$ cat src/rtl/uart_rx_buffer_pkg.sv
// uart_rx_buffer_pkg: shared depth default and hub status-byte bit positions
package uart_rx_buffer_pkg;
  localparam int UART_RX_BUFFER_DEPTH_LOG2_DEFAULT = 4;
  localparam int UART_STAT_RX_FULL_BIT = 5;
  localparam int UART_STAT_RX_HALF_FULL_BIT = 4;
  localparam int UART_STAT_RX_DATA_PRESENT_BIT = 3;
  localparam int UART_STAT_TX_FULL_BIT = 2;
  localparam int UART_STAT_TX_HALF_FULL_BIT = 1;
  localparam int UART_STAT_TX_DATA_PRESENT_BIT = 0;
endpackage

$ cat src/rtl/uart_rx_buffer_fifo_mem_dp.sv
// fifo_mem_dp: 2^N x 8 storage, synchronous write port, asynchronous read port
module fifo_mem_dp #(
  parameter int N = 4
) (
  input  logic         clk,
  input  logic         we,
  input  logic [N-1:0] waddr,
  input  logic [7:0]   wdata,
  input  logic [N-1:0] raddr,
  output logic [7:0]   rdata
);
  logic [7:0] mem [2**N];
  always_ff @(posedge clk)
    if (we) mem[waddr] <= wdata;
  assign rdata = mem[raddr];
endmodule

$ cat src/rtl/uart_rx_buffer.sv
// uart_rx_buffer: FWFT byte FIFO from UART receiver to hub; sticky overflow flag built only with UART_RX_BUFFER_OVERFLOW_FLAG_EN
module uart_rx_buffer
  import uart_rx_buffer_pkg::*;
#(
  parameter int DEPTH_LOG2 = UART_RX_BUFFER_DEPTH_LOG2_DEFAULT
) (
  input  logic       clk,
  input  logic       reset,
  input  logic [7:0] din,
  input  logic       write,
  output logic [7:0] data_out,
  input  logic       read,
  output logic       full,
  output logic       half_full,
  output logic       data_present,
  output logic       overflow,
  input  logic       overflow_clear
);
  localparam logic [DEPTH_LOG2:0] FULL_CNT = {1'b1, {DEPTH_LOG2{1'b0}}};
  localparam logic [DEPTH_LOG2:0] HALF_CNT = {2'b01, {(DEPTH_LOG2-1){1'b0}}};
  logic [DEPTH_LOG2-1:0] wp, rp;
  logic [DEPTH_LOG2:0] count;
  logic wr_ok, rd_ok;
  assign full = count == FULL_CNT;
  assign half_full = count >= HALF_CNT;
  assign data_present = |count;
  assign rd_ok = read & data_present;
  assign wr_ok = write & (~full | read);
  always_ff @(posedge clk or posedge reset)
    if (reset) begin
      wp <= '0;
      rp <= '0;
      count <= '0;
    end else begin
      if (wr_ok) wp <= wp + DEPTH_LOG2'(1);
      if (rd_ok) rp <= rp + DEPTH_LOG2'(1);
      count <= count + (DEPTH_LOG2+1)'(wr_ok) - (DEPTH_LOG2+1)'(rd_ok);
    end
  fifo_mem_dp #(.N(DEPTH_LOG2)) u_mem (
    .clk(clk),
    .we(wr_ok),
    .waddr(wp),
    .wdata(din),
    .raddr(rp),
    .rdata(data_out)
  );
`ifdef UART_RX_BUFFER_OVERFLOW_FLAG_EN
  logic ovf;
  always_ff @(posedge clk or posedge reset)
    if (reset) ovf <= 1'b0;
    else if (write & ~wr_ok) ovf <= 1'b1;
    else if (overflow_clear) ovf <= 1'b0;
  assign overflow = ovf;
`else
  logic unused_clear;
  assign unused_clear = overflow_clear;
  assign overflow = 1'b0;
`endif
endmodule
$ cat config.mk
export PLATFORM = asap7
export DESIGN_NAME = uart_rx_buffer
export DESIGN_NICKNAME = d
export VERILOG_FILES = /design/src/rtl/uart_rx_buffer_pkg.sv /design/src/rtl/uart_rx_buffer_fifo_mem_dp.sv /design/src/rtl/uart_rx_buffer.sv
export SDC_FILE = /design/constraint.sdc
export NUM_CORES = 1
export LEC_CHECK = 0
export ABC_AREA = 0
export BUFFER_PORTS_ARGS = -buffer_cell BUFx3_ASAP7_75t_R
export CAP_MARGIN = 40
export CORE_AREA = 1 1 24.8 15.6
export CORNER = TC
export CTS_CLUSTER_DIAMETER = 50
export DETAILED_ROUTE_END_ITERATION = 10
export DIE_AREA = 0 0 25.8 16.6
export SLEW_MARGIN = 20
export SYNTH_ARGS = -nofsm -noshare
export SYNTH_HDL_FRONTEND = slang
export SYNTH_HIERARCHICAL = 1
export SYNTH_MINIMUM_KEEP_SIZE = 0
export SYNTH_SLANG_ARGS = --single-unit
$ cat constraint.sdc
# times in ps, capacitances in fF
create_clock -name clk -period 420 [get_ports clk]
set_input_delay 105 -clock clk [delete_from_list [all_inputs] [get_ports clk]]
set_output_delay 105 -clock clk [all_outputs]
set_load 1 [all_outputs]
Yosys cells after proc, flatten, opt, wreduce, memory -nomap -nowiden
Memory sizes are Yosys's and may differ from the RTL's. Index checks and enable logic that the tools add are counted.

$add $sub $neg: 4. Reductions and logical operators: 1. Mux-type cells: 2. Order comparisons: 1. Bitwise logic cells: 4. Eq/ne operators: 1.

Operators by type and width (number): 4-bit by 1-bit adder with 4-bit output, second input constant (2); 5-bit by 1-bit adder with 5-bit output (1); 5-bit == test, second input constant (1); 5-bit by 4-bit greater-or-equal comparator with 1-bit output, second input constant (1); 5-bit OR reduction (1); 5-bit by 1-bit subtractor with 5-bit output (1); 1-bit AND (2); 1-bit 2-to-1 mux (2); 1-bit NOT (1); 1-bit OR (1).

Bits in writable memories: 128. Memories kept: 1. Output and inout port bits: 12. Flip-flop bits (word level): 13. Word-level logic and storage cells: 17.

Memories: u_mem.mem (depth 16, bits a word 8, read ports 1, clocked after Yosys merged registers in 0, write ports 1, RTL line uart_rx_buffer_fifo_mem_dp.sv:12) `logic [7:0] mem [2**N];`.

Logic depth before layout (Yosys ltp)
Gate-level depths: netlist of the first run.

Depth in word-level cells: 6. Mapped depth: 9.

Hierarchy
The synthesis of the first run kept the hierarchy.

Modules (own cells, without submodules): fifo_mem_dp (area an instance 90.454 µm², instances 1, sequential area each 37.325 µm², cells each 694); uart_rx_buffer (area an instance 10.570 µm², instances 1, sequential area each 4.928 µm², cells each 71).

Worst setup path before layout of the first run
OpenSTA, ideal clock, no wires.

Kind: reg2out. Start: register rp[0]. End: output data_out[0]. Path buffers: 1. Cell stages (with the launch flop): 7. Arrival time: 247.2 ps. Data required time: 315.0 ps. Path slack: 67.8 ps. Cells stage by stage: DFFASRHQNx1 > INVx1 > INVx1 > BUFx2 > OA211x2 > OA33x2 > AND2x2.

Longest elaborated chain between the ends: 1.

RTL lines: from (decl) (RTL line uart_rx_buffer.sv:21) `logic [DEPTH_LOG2-1:0] wp, rp;`; from (signal assigned) (RTL line uart_rx_buffer.sv:36) `if (rd_ok) rp <= rp + DEPTH_LOG2'(1);`; memory read 16 x 8 bit; to (decl) (RTL line uart_rx_buffer.sv:11) `output logic [7:0] data_out,`.

Every way passes these cells.

Worst setup path after layout of the first run
Start: register rp[1]. End: output data_out[3].

Same word-level chain as after synthesis.

==> flow_summary.toml, run 1 <==
[drt]
firstDrtPassIters = 4
wl_m2_mm = 1.02
avgRoutedWirePerCell_um = 2.30
drtAntennaViolNets = 0
drtIter0Drc = 228
routed_wl_mm = 2.08
vias_per_cell = 7.25
num_vias = 6571
drc = 0
wl_m4_um = 120
wl_m3_um = 905

[cts]
clk_pin_slew_ps = 13
clockBufferDepth = 2
cts_tree = "built"
cts_buffers = 17
insertion_delay_ps = 78
clockRootBuffer = "BUFx8"
clock-sinks = 141
htreeDepth = 4

[synth]
ys_top_cells_by_area = "DFFHQNx1, NAND2x1, OA21x2"
synth_xor_area_share_pct = 1.92
synth_cells = 765
synth_most_common_cell = "NAND2x1"
synth_cell_types = 36
synth_compound_area_share_pct = 22.8
ys_ff_latch = 141
synth_seq_area_share_pct = 41.8
synthesis.area_um2 = 101
ys_warn_count = 33
synth-main-ff-cell = "DFFHQNx1"
synth_fa_ha_area_share_pct = 0.202
yosys.area_share.simple_pct = 21.8
synth_top_area_share_pct = 36.9
synthTopCellsByCount = "NAND2x1, DFFHQNx1, OA21x2"
synth_top_area_cell = "DFFHQNx1"
synth_comb_area_leader = "compound AO/OA/AOI/OAI gates"
async_flop_share_pct = 9.22
synth_area_per_cell_um2 = 0.132

[power_and_ir_drop]
internal_power_mw = 1.74
seqPwrFrac_pct = 36.3
netSwitchingFraction_pct = 31.7
leakage_nw = 91.6
p_comb_share_pct = 44.8
clockPowerShare_pct = 18.9
power.density_mw_per_mm2 = 23100
p_sw_mw = 0.806
peakVddDrop_mv = 5.60
finalPower_mw = 2.55

[worst_setup_path]
crit_path_cell_trace = "BUFx6f > INVx8 > BUFx16f > NAND2x1 > OA211x2 > OA33x2 > AND2x2 > BUFx3"
cp_num_buf_inv = 4
crit_type = "flip-flop to output port"
required_ps = 315
cp_max_fo = 11
critPathLaunchType = "flip-flop"
cp-end-kind = "output port"
critPathMaxStageDelay_ps = 59
crit_family = "buffers and inverters"
crit_slowest_cell = "DFFASRHQNx1"
critPathArrivalTime_ps = 339

[final_layout]
antenna_cells = 0
syn2layout_area_growth_pct = 9.22
fill_cells = 1501
utilization_pct = 32.5
drive_above_1_share_pct = 38.8
nets = 805
finalInstanceArea_um2 = 110

[die]
initial_core_util_pct = 29.7
rows = 53
die_y_um = 16.6
core-area_um2 = 340
die_x_um = 25.8
die_area_um2 = 428
boundaryPins = 25

[global_route]
grt_overflow_total = 0
grt_max_degree = 34
grtUsageTotal_pct = 5.90
grt_pass1_vias = 5644
grt_pass1_wl_mm = 3.11

[place]
io_buffers = 22
dp.final_hpwl_mm = 1.19
place.gp.congestion = 0.533
place_area_um2 = 101

[run_status]
status = "finished, violations left"
violations = "negative setup slack"

[timing]
fin_ws_ps = -24.4
slew_viol_final = 0
tightest_slew_ps = 116
hold_viol_final = 0
final.min_clock_period_ps = 444
setup_violations = 8
final.setup.tns_ps = -181
fmax_mhz = 2250
post-route-period-util_pct = 106
skew_ps = 7.07
rsz0062_at_grt = "yes"
relSlewSlack_pct = 63.7

[hold_path]
holdCritPathClass = "primary input to async pin"

[job]
drv_cap = 0
## metal layers
metal / up-vias / share of wire, % / track usage, %
M1: 2563 / - / -
M2: 3675 / 49 / 15.5
M3: 291 / 43 / 10.2
M4: 42 / 5.8 / 1.73
M5: 0 / 1.8 / 1.54
M6: 0 / 0 / 0
M7: - / 0 / 0
## layout by cell type, fill, tap and decap left out, types with 2 or more instances in the layout
| master | Yosys | final |
|---|---|---|
| AND2x2 | 12 | 10 |
| AND2x4 | 0 | 2 |
| AND3x1 | 6 | 6 |
| AND4x1 | 2 | 2 |
| AND4x2 | 2 | 2 |
| AO21x1 | 27 | 27 |
| AO21x2 | 8 | 8 |
| BUFx10 | 0 | 4 |
| BUFx12f | 4 | 3 |
| BUFx16f | 0 | 17 |
| BUFx2 | 22 | 5 |
| BUFx3 | 11 | 43 |
| BUFx4f | 2 | 6 |
| BUFx6f | 27 | 5 |
| DFFASRHQNx1 | 13 | 13 |
| DFFHQNx1 | 128 | 128 |
| INVx1 | 80 | 78 |
| INVx2 | 3 | 4 |
| INVx3 | 1 | 3 |
| NAND2x1 | 165 | 165 |
| NOR2x1 | 37 | 37 |
| OA211x2 | 64 | 64 |
| OA21x2 | 96 | 96 |
| OA33x2 | 16 | 16 |
| OR2x2 | 4 | 4 |
| OR3x1 | 2 | 2 |
| OR4x1 | 6 | 6 |
| OR5x1 | 6 | 6 |
| TIEHIx1 | 1 | 13 |
| XNOR2x2 | 11 | 11 |
## power groups by stage
stage	combinational [mW]	clock [mW]	sequential, mW
global route	1.19	0.500	0.937
finish	1.14	0.482	0.923
floorplan	0.953	0	0.925
CTS	1.14	0.485	0.924
global placement	1.04	0	0.936
detailed placement	1.05	0	0.935
## cells by family after synthesis
logic type               count (synthesis)
AO/OA/AOI/OAI                          213
adder cells (fa/ha/maj)                  1
other                                    2
buffers and inverters                  150
XOR/XNOR                                12
flip-flops                             141
AND/OR/NAND/NOR                        246
## layout make-up
type	count	area [µm²]	share of cell area, %
multi-input cells	472	47.3	42.8
flip-flops and latches	141	42.3	38.3
repair buffers	59	6.59	5.97
clock buffers	27	6.42	5.81
inverters	84	3.86	3.50
well taps	106	3.09	2.80
tie cells	14	0.612	0.555
repair inverters	2	0.175	0.159
clock inverters	1	0.0729	0.0661
## worst register-to-register path: cells and delay by family (launching register included)
kind | cells | stage delay, ps
AOI/OAI and AO/OA | 1 | 25
buffers and inverters | 2 | 52
and+or+nand+nor | 5 | 174
DFF | 1 | 83
## final timing paths
kind,start,to,slack (ps),depth (start not counted)
max,rp[1]$_DFFE_PP0P_,data_out[3],-24,8
min,reset,count[2]$_DFF_PP0_,52,2
max reg2reg,count[3]$_DFF_PP0_,u_mem/mem[6][2]$_DFFE_PP_,74,8
min reg2reg,u_mem/mem[4][6]$_DFFE_PP_,u_mem/mem[4][6]$_DFFE_PP_,66,2
max in group asynchronous,reset,rp[2]$_DFFE_PP0P_,338,2
min in group clk,din[0],u_mem/mem[15][0]$_DFFE_PP_,64,2
## metrics by stage
stage	worst slack [ps]	hold slack [ps]	instances
global placement	29.3	65.1	864
detailed placement	29.3	65.2	864
floorplan	67.8	63.9	777
finish	-24.4	51.8	906
CTS	-23.0	50.9	905
global route	-34.3	53.0	906
## flip-flops by register name, summed over array words and instances (netlist names)
signal and cells:
u_mem/mem 128, wp 4, rp 4, count 5
## timing repair
action | in CTS | in global routing
setup buffers | 4 | 0
gates resized for setup | 32 | 1
pin swaps | 4 | 2
setup endpoints to repair | 8 | 8
gates cloned | 9 | 1
hold buffers | 0 | 0
Power figures use the tool's default switching activity.
==> inputs of run 2 (changes only) <==
CORE_AREA = 1 1 19.5 19.7   (was 1 1 24.8 15.6)
DIE_AREA = 0 0 20.5 20.7   (was 0 0 25.8 16.6)
==> run 2 against run 1 <==
Net effect:
- the flow still finishes with violations (negative setup slack)
- via count fell by 1.8%
- first-iteration DRC count is 11% lower
- non-clock buffer count down 9
- critical path depth is 1 lower
- global-route usage down 0.34 points
- sequential power hardly changed
- hold slack lost 8.7 ps
- setup slack lost 18 ps
- largest cell class unchanged
==> flow_summary.toml, run 2 (synthesis gave the netlist of run 1 again) <==
[global_route]
grt_max_degree = 53
grt_pass1_vias = 5780
grt_overflow_total = 0
grt_pass1_wl_mm = 2.93
grtUsageTotal_pct = 5.56

[die]
core-area_um2 = 339
rows = 68
die_x_um = 20.5
die_y_um = 20.7
die_area_um2 = 424
initial_core_util_pct = 29.8
boundaryPins = 25

[drt]
wl_m2_um = 909
routed_wl_mm = 2.00
num_vias = 6456
wl_m3_um = 925
drtIter0Drc = 204
vias_per_cell = 6.96
avgRoutedWirePerCell_um = 2.15
firstDrtPassIters = 4
drtAntennaViolNets = 0
drc = 0
wl_m4_um = 132

[worst_setup_path]
rr_worst_depth = 8
worstSetupPathDepth = 7
required_ps = 315
timing.critical_path.from = "rp[1]$_DFFE_PP0P_"
rr_endpoint = "u_mem/mem[15][4]$_DFFE_PP_"
r2r_start = "count[3]$_DFF_PP0_"
cp_num_buf_inv = 3
r2r_slack_ps = 70
crit_family = "buffers and inverters"
crit_path_cell_trace = "INVx4 > BUFx16f > NAND2x1 > OA211x2 > OA33x2 > AND2x2 > BUFx3"
cp-end-kind = "output port"
critPathLaunchType = "flip-flop"
critPathArrivalTime_ps = 357
crit_type = "flip-flop to output port"
crit_slowest_cell = "DFFASRHQNx1"
cp_max_fo = 13
critPathMaxStageDelay_ps = 72
critPathCapture = "data_out[4]"

[final_layout]
drive_above_1_share_pct = 38.0
syn2layout_area_growth_pct = 8.10
regArea_um2 = 42.3
layout_commonest_cell = "NAND2x1"
antenna_cells = 0
nets = 794
largest_register_ff_count = 128
multi_input_area_um2 = 47.2
finalInstanceArea_um2 = 109
fill_cells = 1518
reg.largest.list = "u_mem/mem: 128 flops, count: 5 flops"
utilization_pct = 32.2
layout_common_cells = "NAND2x1, DFFHQNx1, OA21x2, INVx1, OA211x2"
top_register = "u_mem/mem"

[timing]
final.min_clock_period_ps = 462
post-route-period-util_pct = 110
fin_ws_ps = -41.9
relSlewSlack_pct = 64.6
hold_viol_final = 0
setup_violations = 8
rsz0062_at_grt = "yes"
skew_ps = 5.16
fmax_mhz = 2160
tightest_slew_ps = 113
slew_viol_final = 0

[power_and_ir_drop]
peakVddDrop_mv = 4.82
finalPower_mw = 2.41
power.density_mw_per_mm2 = 22100
leakage_nw = 87.9

[job]
drv_cap = 0

[cts]
clockRootBuffer = "BUFx4"
insertion_delay_ps = 84
htreeDepth = 4
clock-sinks = 141
cts_buffers = 17
cts_tree = "built"
ctsHoldBuffers = 0
clockBufferDepth = 2
clk_pin_slew_ps = 16

[place]
place_area_um2 = 102
io_buffers = 22
place.gp.congestion = 0.529
dp.final_hpwl_mm = 1.14

[hold_path]
holdCritPathClass = "primary input to async pin"

[run_status]
status = "finished, violations left"
violations = "negative setup slack"
run 2: changes by cell type in the layout (fill, tap and decap cells not counted), moves of 2 or more:
cell	previous run	this run
BUFx2	5	1
INVx5	1	3
CKINVDCx5p33	0	2
BUFx10	4	19
BUFx16f	17	2
BUFx3	43	39
BUFx4f	6	2
BUFx6f	5	3
run 2: layout make-up:
type	count	share of cell area (%)
Clock inverter	9	1.17
Multi-Input combinational cell	472	43.2
Clock buffer	22	4.03
Sequential cell	141	38.7
Tap cell	136	3.63
Tie cell	14	0.561
Inverter	84	3.47
Timing Repair Buffer	50	5.21
run 2: worst register-to-register path, delay by kind of cell, from the launching register on:
| kind | cells | stage delay (ps) |
|---|---|---|
| buf+inv | 1 | 36 |
| compound gates | 1 | 23 |
| simple gates | 6 | 200 |
| flops | 1 | 84 |
run 2: worst min-delay path by stage:
stage	start	endpoint	slack, ps	cells after the start
2_1_floorplan	u_mem/mem[4][5]$_DFFE_PP_	u_mem/mem[4][5]$_DFFE_PP_	64	2
5_1_grt	reset	count[1]$_DFF_PP0_	43	2
3_5_place_dp	u_mem/mem[5][7]$_DFFE_PP_	u_mem/mem[5][7]$_DFFE_PP_	65	2
6_report	reset	count[3]$_DFF_PP0_	43	2
3_3_place_gp	u_mem/mem[0][0]$_DFFE_PP_	u_mem/mem[0][0]$_DFFE_PP_	65	2
4_1_cts	reset	count[3]$_DFF_PP0_	42	2
run 2: timing repair:
| item | CTS | global route |
|---|---|---|
| setup buffers | 2 | 0 |
| gates cloned | 0 | 4 |
| gates resized for setup | 15 | 7 |
| setup endpoints to repair | 8 | 8 |
| pin swaps | 0 | 0 |
run 2: where the power goes:
group	switching [mW]	total [mW]	internal, mW
logic	0.459	1.09	0.634
clock network	0.172	0.400	0.228
registers	0.156	0.921	0.765
total	0.787	2.41	1.63
run 2: routing by layer:
metal | share of wire, % | track usage, % | up-vias
M6 | 0 | 0 | 0
M1 | - | - | 2544
M2 | 46 | 13.9 | 3628
M3 | 46 | 10.5 | 256
M4 | 6.6 | 1.53 | 28
M7 | 0 | 0 | -
M5 | 1.5 | 1.21 | 0
run 2: per-stage QoR:
stage          worst slack, ps  TNS [ps]  cells  hold WS [ps]
5_1_grt                  -53.0      -402    928          42.5
6_report                 -41.9      -305    928          43.1
2_1_floorplan             67.8         0    777          63.9
4_1_cts                  -36.8      -276    924          41.9
3_3_place_gp              34.0         0    891          65.4
3_5_place_dp              34.2         0    891          65.3
==> inputs of run 3 (changes only) <==
RECOVER_POWER = 50   (was unset)
clock period = 430 ps   (was 420 ps; I/O delays follow)
==> run 3 against run 2 <==
Net effect:
- the flow still finishes with violations (negative setup slack)
- cell count increased by 1.5%
- combinational power about the same
- global-route usage is 0.47 points higher
- critical path depth rose by 1
- sequential power shrank 2%
- critical path type unchanged
- highest routed layer unchanged
==> flow_summary.toml, run 3 (synthesis gave the netlist of run 1 again) <==
[run_status]
status = "finished, violations left"
violations = "negative setup slack"

[timing]
tightest_slew_ps = 113
rsz0062_at_grt = "yes"
hold_ws_ps = 48.1
hold_viol_final = 0
skew_ps = 4.47
relSlewSlack_pct = 64.8
setup_violations = 8
post-route-period-util_pct = 105
final.min_clock_period_ps = 452
fin_ws_ps = -22.4
fmax_mhz = 2210
slew_viol_final = 0

[final_layout]
syn2layout_area_growth_pct = 10.1
utilization_pct = 32.8
drive_above_1_share_pct = 39.1
antenna_cells = 0
layout_common_cells = "NAND2x1, DFFHQNx1, OA21x2, INVx1, OA211x2"
multi_input_area_um2 = 47.2
regArea_um2 = 42.3
nets = 807
top_register = "u_mem/mem"
largest_register_ff_count = 128
layout_commonest_cell = "NAND2x1"
fin_cells = 942
reg.largest.list = "u_mem/mem: 128 flops, count: 5 flops"
fill_cells = 1524
finalInstanceArea_um2 = 111

[drt]
drc = 0
wl_m2_um = 979
vias_per_cell = 7.06
num_vias = 6652
firstDrtPassIters = 4
routed_wl_mm = 2.11
wl_m3_um = 965
wl_m4_um = 139
avgRoutedWirePerCell_um = 2.24
drtIter0Drc = 169
drtAntennaViolNets = 0
highest_layer = "M5"

[worst_setup_path]
worstSetupPathDepth = 8
crit_family = "buffers and inverters"
cp_max_fo = 5
r2r_start = "count[1]$_DFF_PP0_"
rr_worst_depth = 8
cp-end-kind = "output port"
crit_type = "flip-flop to output port"
critPathArrivalTime_ps = 345
rr_endpoint = "u_mem/mem[10][4]$_DFFE_PP_"
crit_slowest_cell = "DFFASRHQNx1"
critPathMaxStageDelay_ps = 60
crit_path_cell_trace = "BUFx6f > INVx4 > BUFx4f > NAND2x1 > OA211x2 > OA33x2 > AND2x2 > BUFx3"
r2r_slack_ps = 59
cp_num_buf_inv = 4
timing.critical_path.from = "rp[1]$_DFFE_PP0P_"
critPathLaunchType = "flip-flop"
required_ps = 323
critPathCapture = "data_out[7]"

[global_route]
grt_overflow_total = 0
grt_pass1_vias = 5828
grt_pass1_wl_mm = 3.14
grt_max_degree = 34
grtUsageTotal_pct = 6.03

[die]
die_area_um2 = 424
die_x_um = 20.5
rows = 68
die_y_um = 20.7
boundaryPins = 25
core-area_um2 = 339
initial_core_util_pct = 29.8

[power_and_ir_drop]
netSwitchingFraction_pct = 32.4
p_sw_mw = 0.794
power.density_mw_per_mm2 = 22000
clockPowerShare_pct = 17.8
p_comb_share_pct = 45.4
leakage_nw = 90.2
seqPwrFrac_pct = 36.8
internal_power_mw = 1.66
peakVddDrop_mv = 5.74

[cts]
htreeDepth = 4
cts_tree = "built"
clock-sinks = 141
clockBufferDepth = 2
ctsHoldBuffers = 0
clk_pin_slew_ps = 15
insertion_delay_ps = 83
cts_buffers = 17
clockRootBuffer = "BUFx4"

[place]
place_area_um2 = 102
io_buffers = 22
dp.final_hpwl_mm = 1.14
place.gp.congestion = 0.528
place_inst = 891
post-place-ws_ps = 34.3

[job]
drv_cap = 0

[hold_path]
holdCritPathClass = "primary input to async pin"
## run 3: layout make-up
cell class / instances / share of cell area, %
multi-input cells: 472 / 42.5
flip-flops and latches: 141 / 38.0
repair buffers: 60 / 5.97
clock buffers: 26 / 4.82
well taps: 136 / 3.56
inverters: 84 / 3.47
clock inverters: 6 / 0.943
tie cells: 14 / 0.550
repair inverters: 3 / 0.249
## run 3: routing by layer
layer  vias to the layer above  track usage (%)
M1                        2572                -
M2                        3794             15.3
M3                         255             11.3
M4                          31             1.86
M5                           0             1.04
M6                           0                0
M7                           -                0
## run 3: worst min-delay path by stage
stage               cells past startpoint  slack (ps)                   endpoint
floorplan                               2          64  u_mem/mem[4][5]$_DFFE_PP_
finish                                  2          48         count[3]$_DFF_PP0_
detailed placement                      2          65  u_mem/mem[5][7]$_DFFE_PP_
global route                            2          46         count[3]$_DFF_PP0_
CTS                                     2          45         count[3]$_DFF_PP0_
global placement                        2          65  u_mem/mem[8][0]$_DFFE_PP_
## run 3: stage by stage
stage / power (mW) / setup TNS, ps
after detailed placement: 1.93 / 0
after global routing: 2.53 / -259
after CTS: 2.44 / -172
final: 2.45 / -156
after floorplan: 1.83 / 0
after global placement: 1.92 / 0
## run 3: power groups by stage
stage	clock network, mW	logic (mW)	registers [mW]
finish	0.436	1.11	0.903
CTS	0.438	1.10	0.903
detailed placement	0	1.01	0.917
floorplan	0	0.931	0.904
global route	0.451	1.16	0.915
global placement	0	1.00	0.918
## run 3: timing repair
action	in CTS	in global routing
pin swaps	2	8
setup endpoints to repair	8	8
setup buffers	7	0
gates cloned	10	2
gates resized for setup	36	9
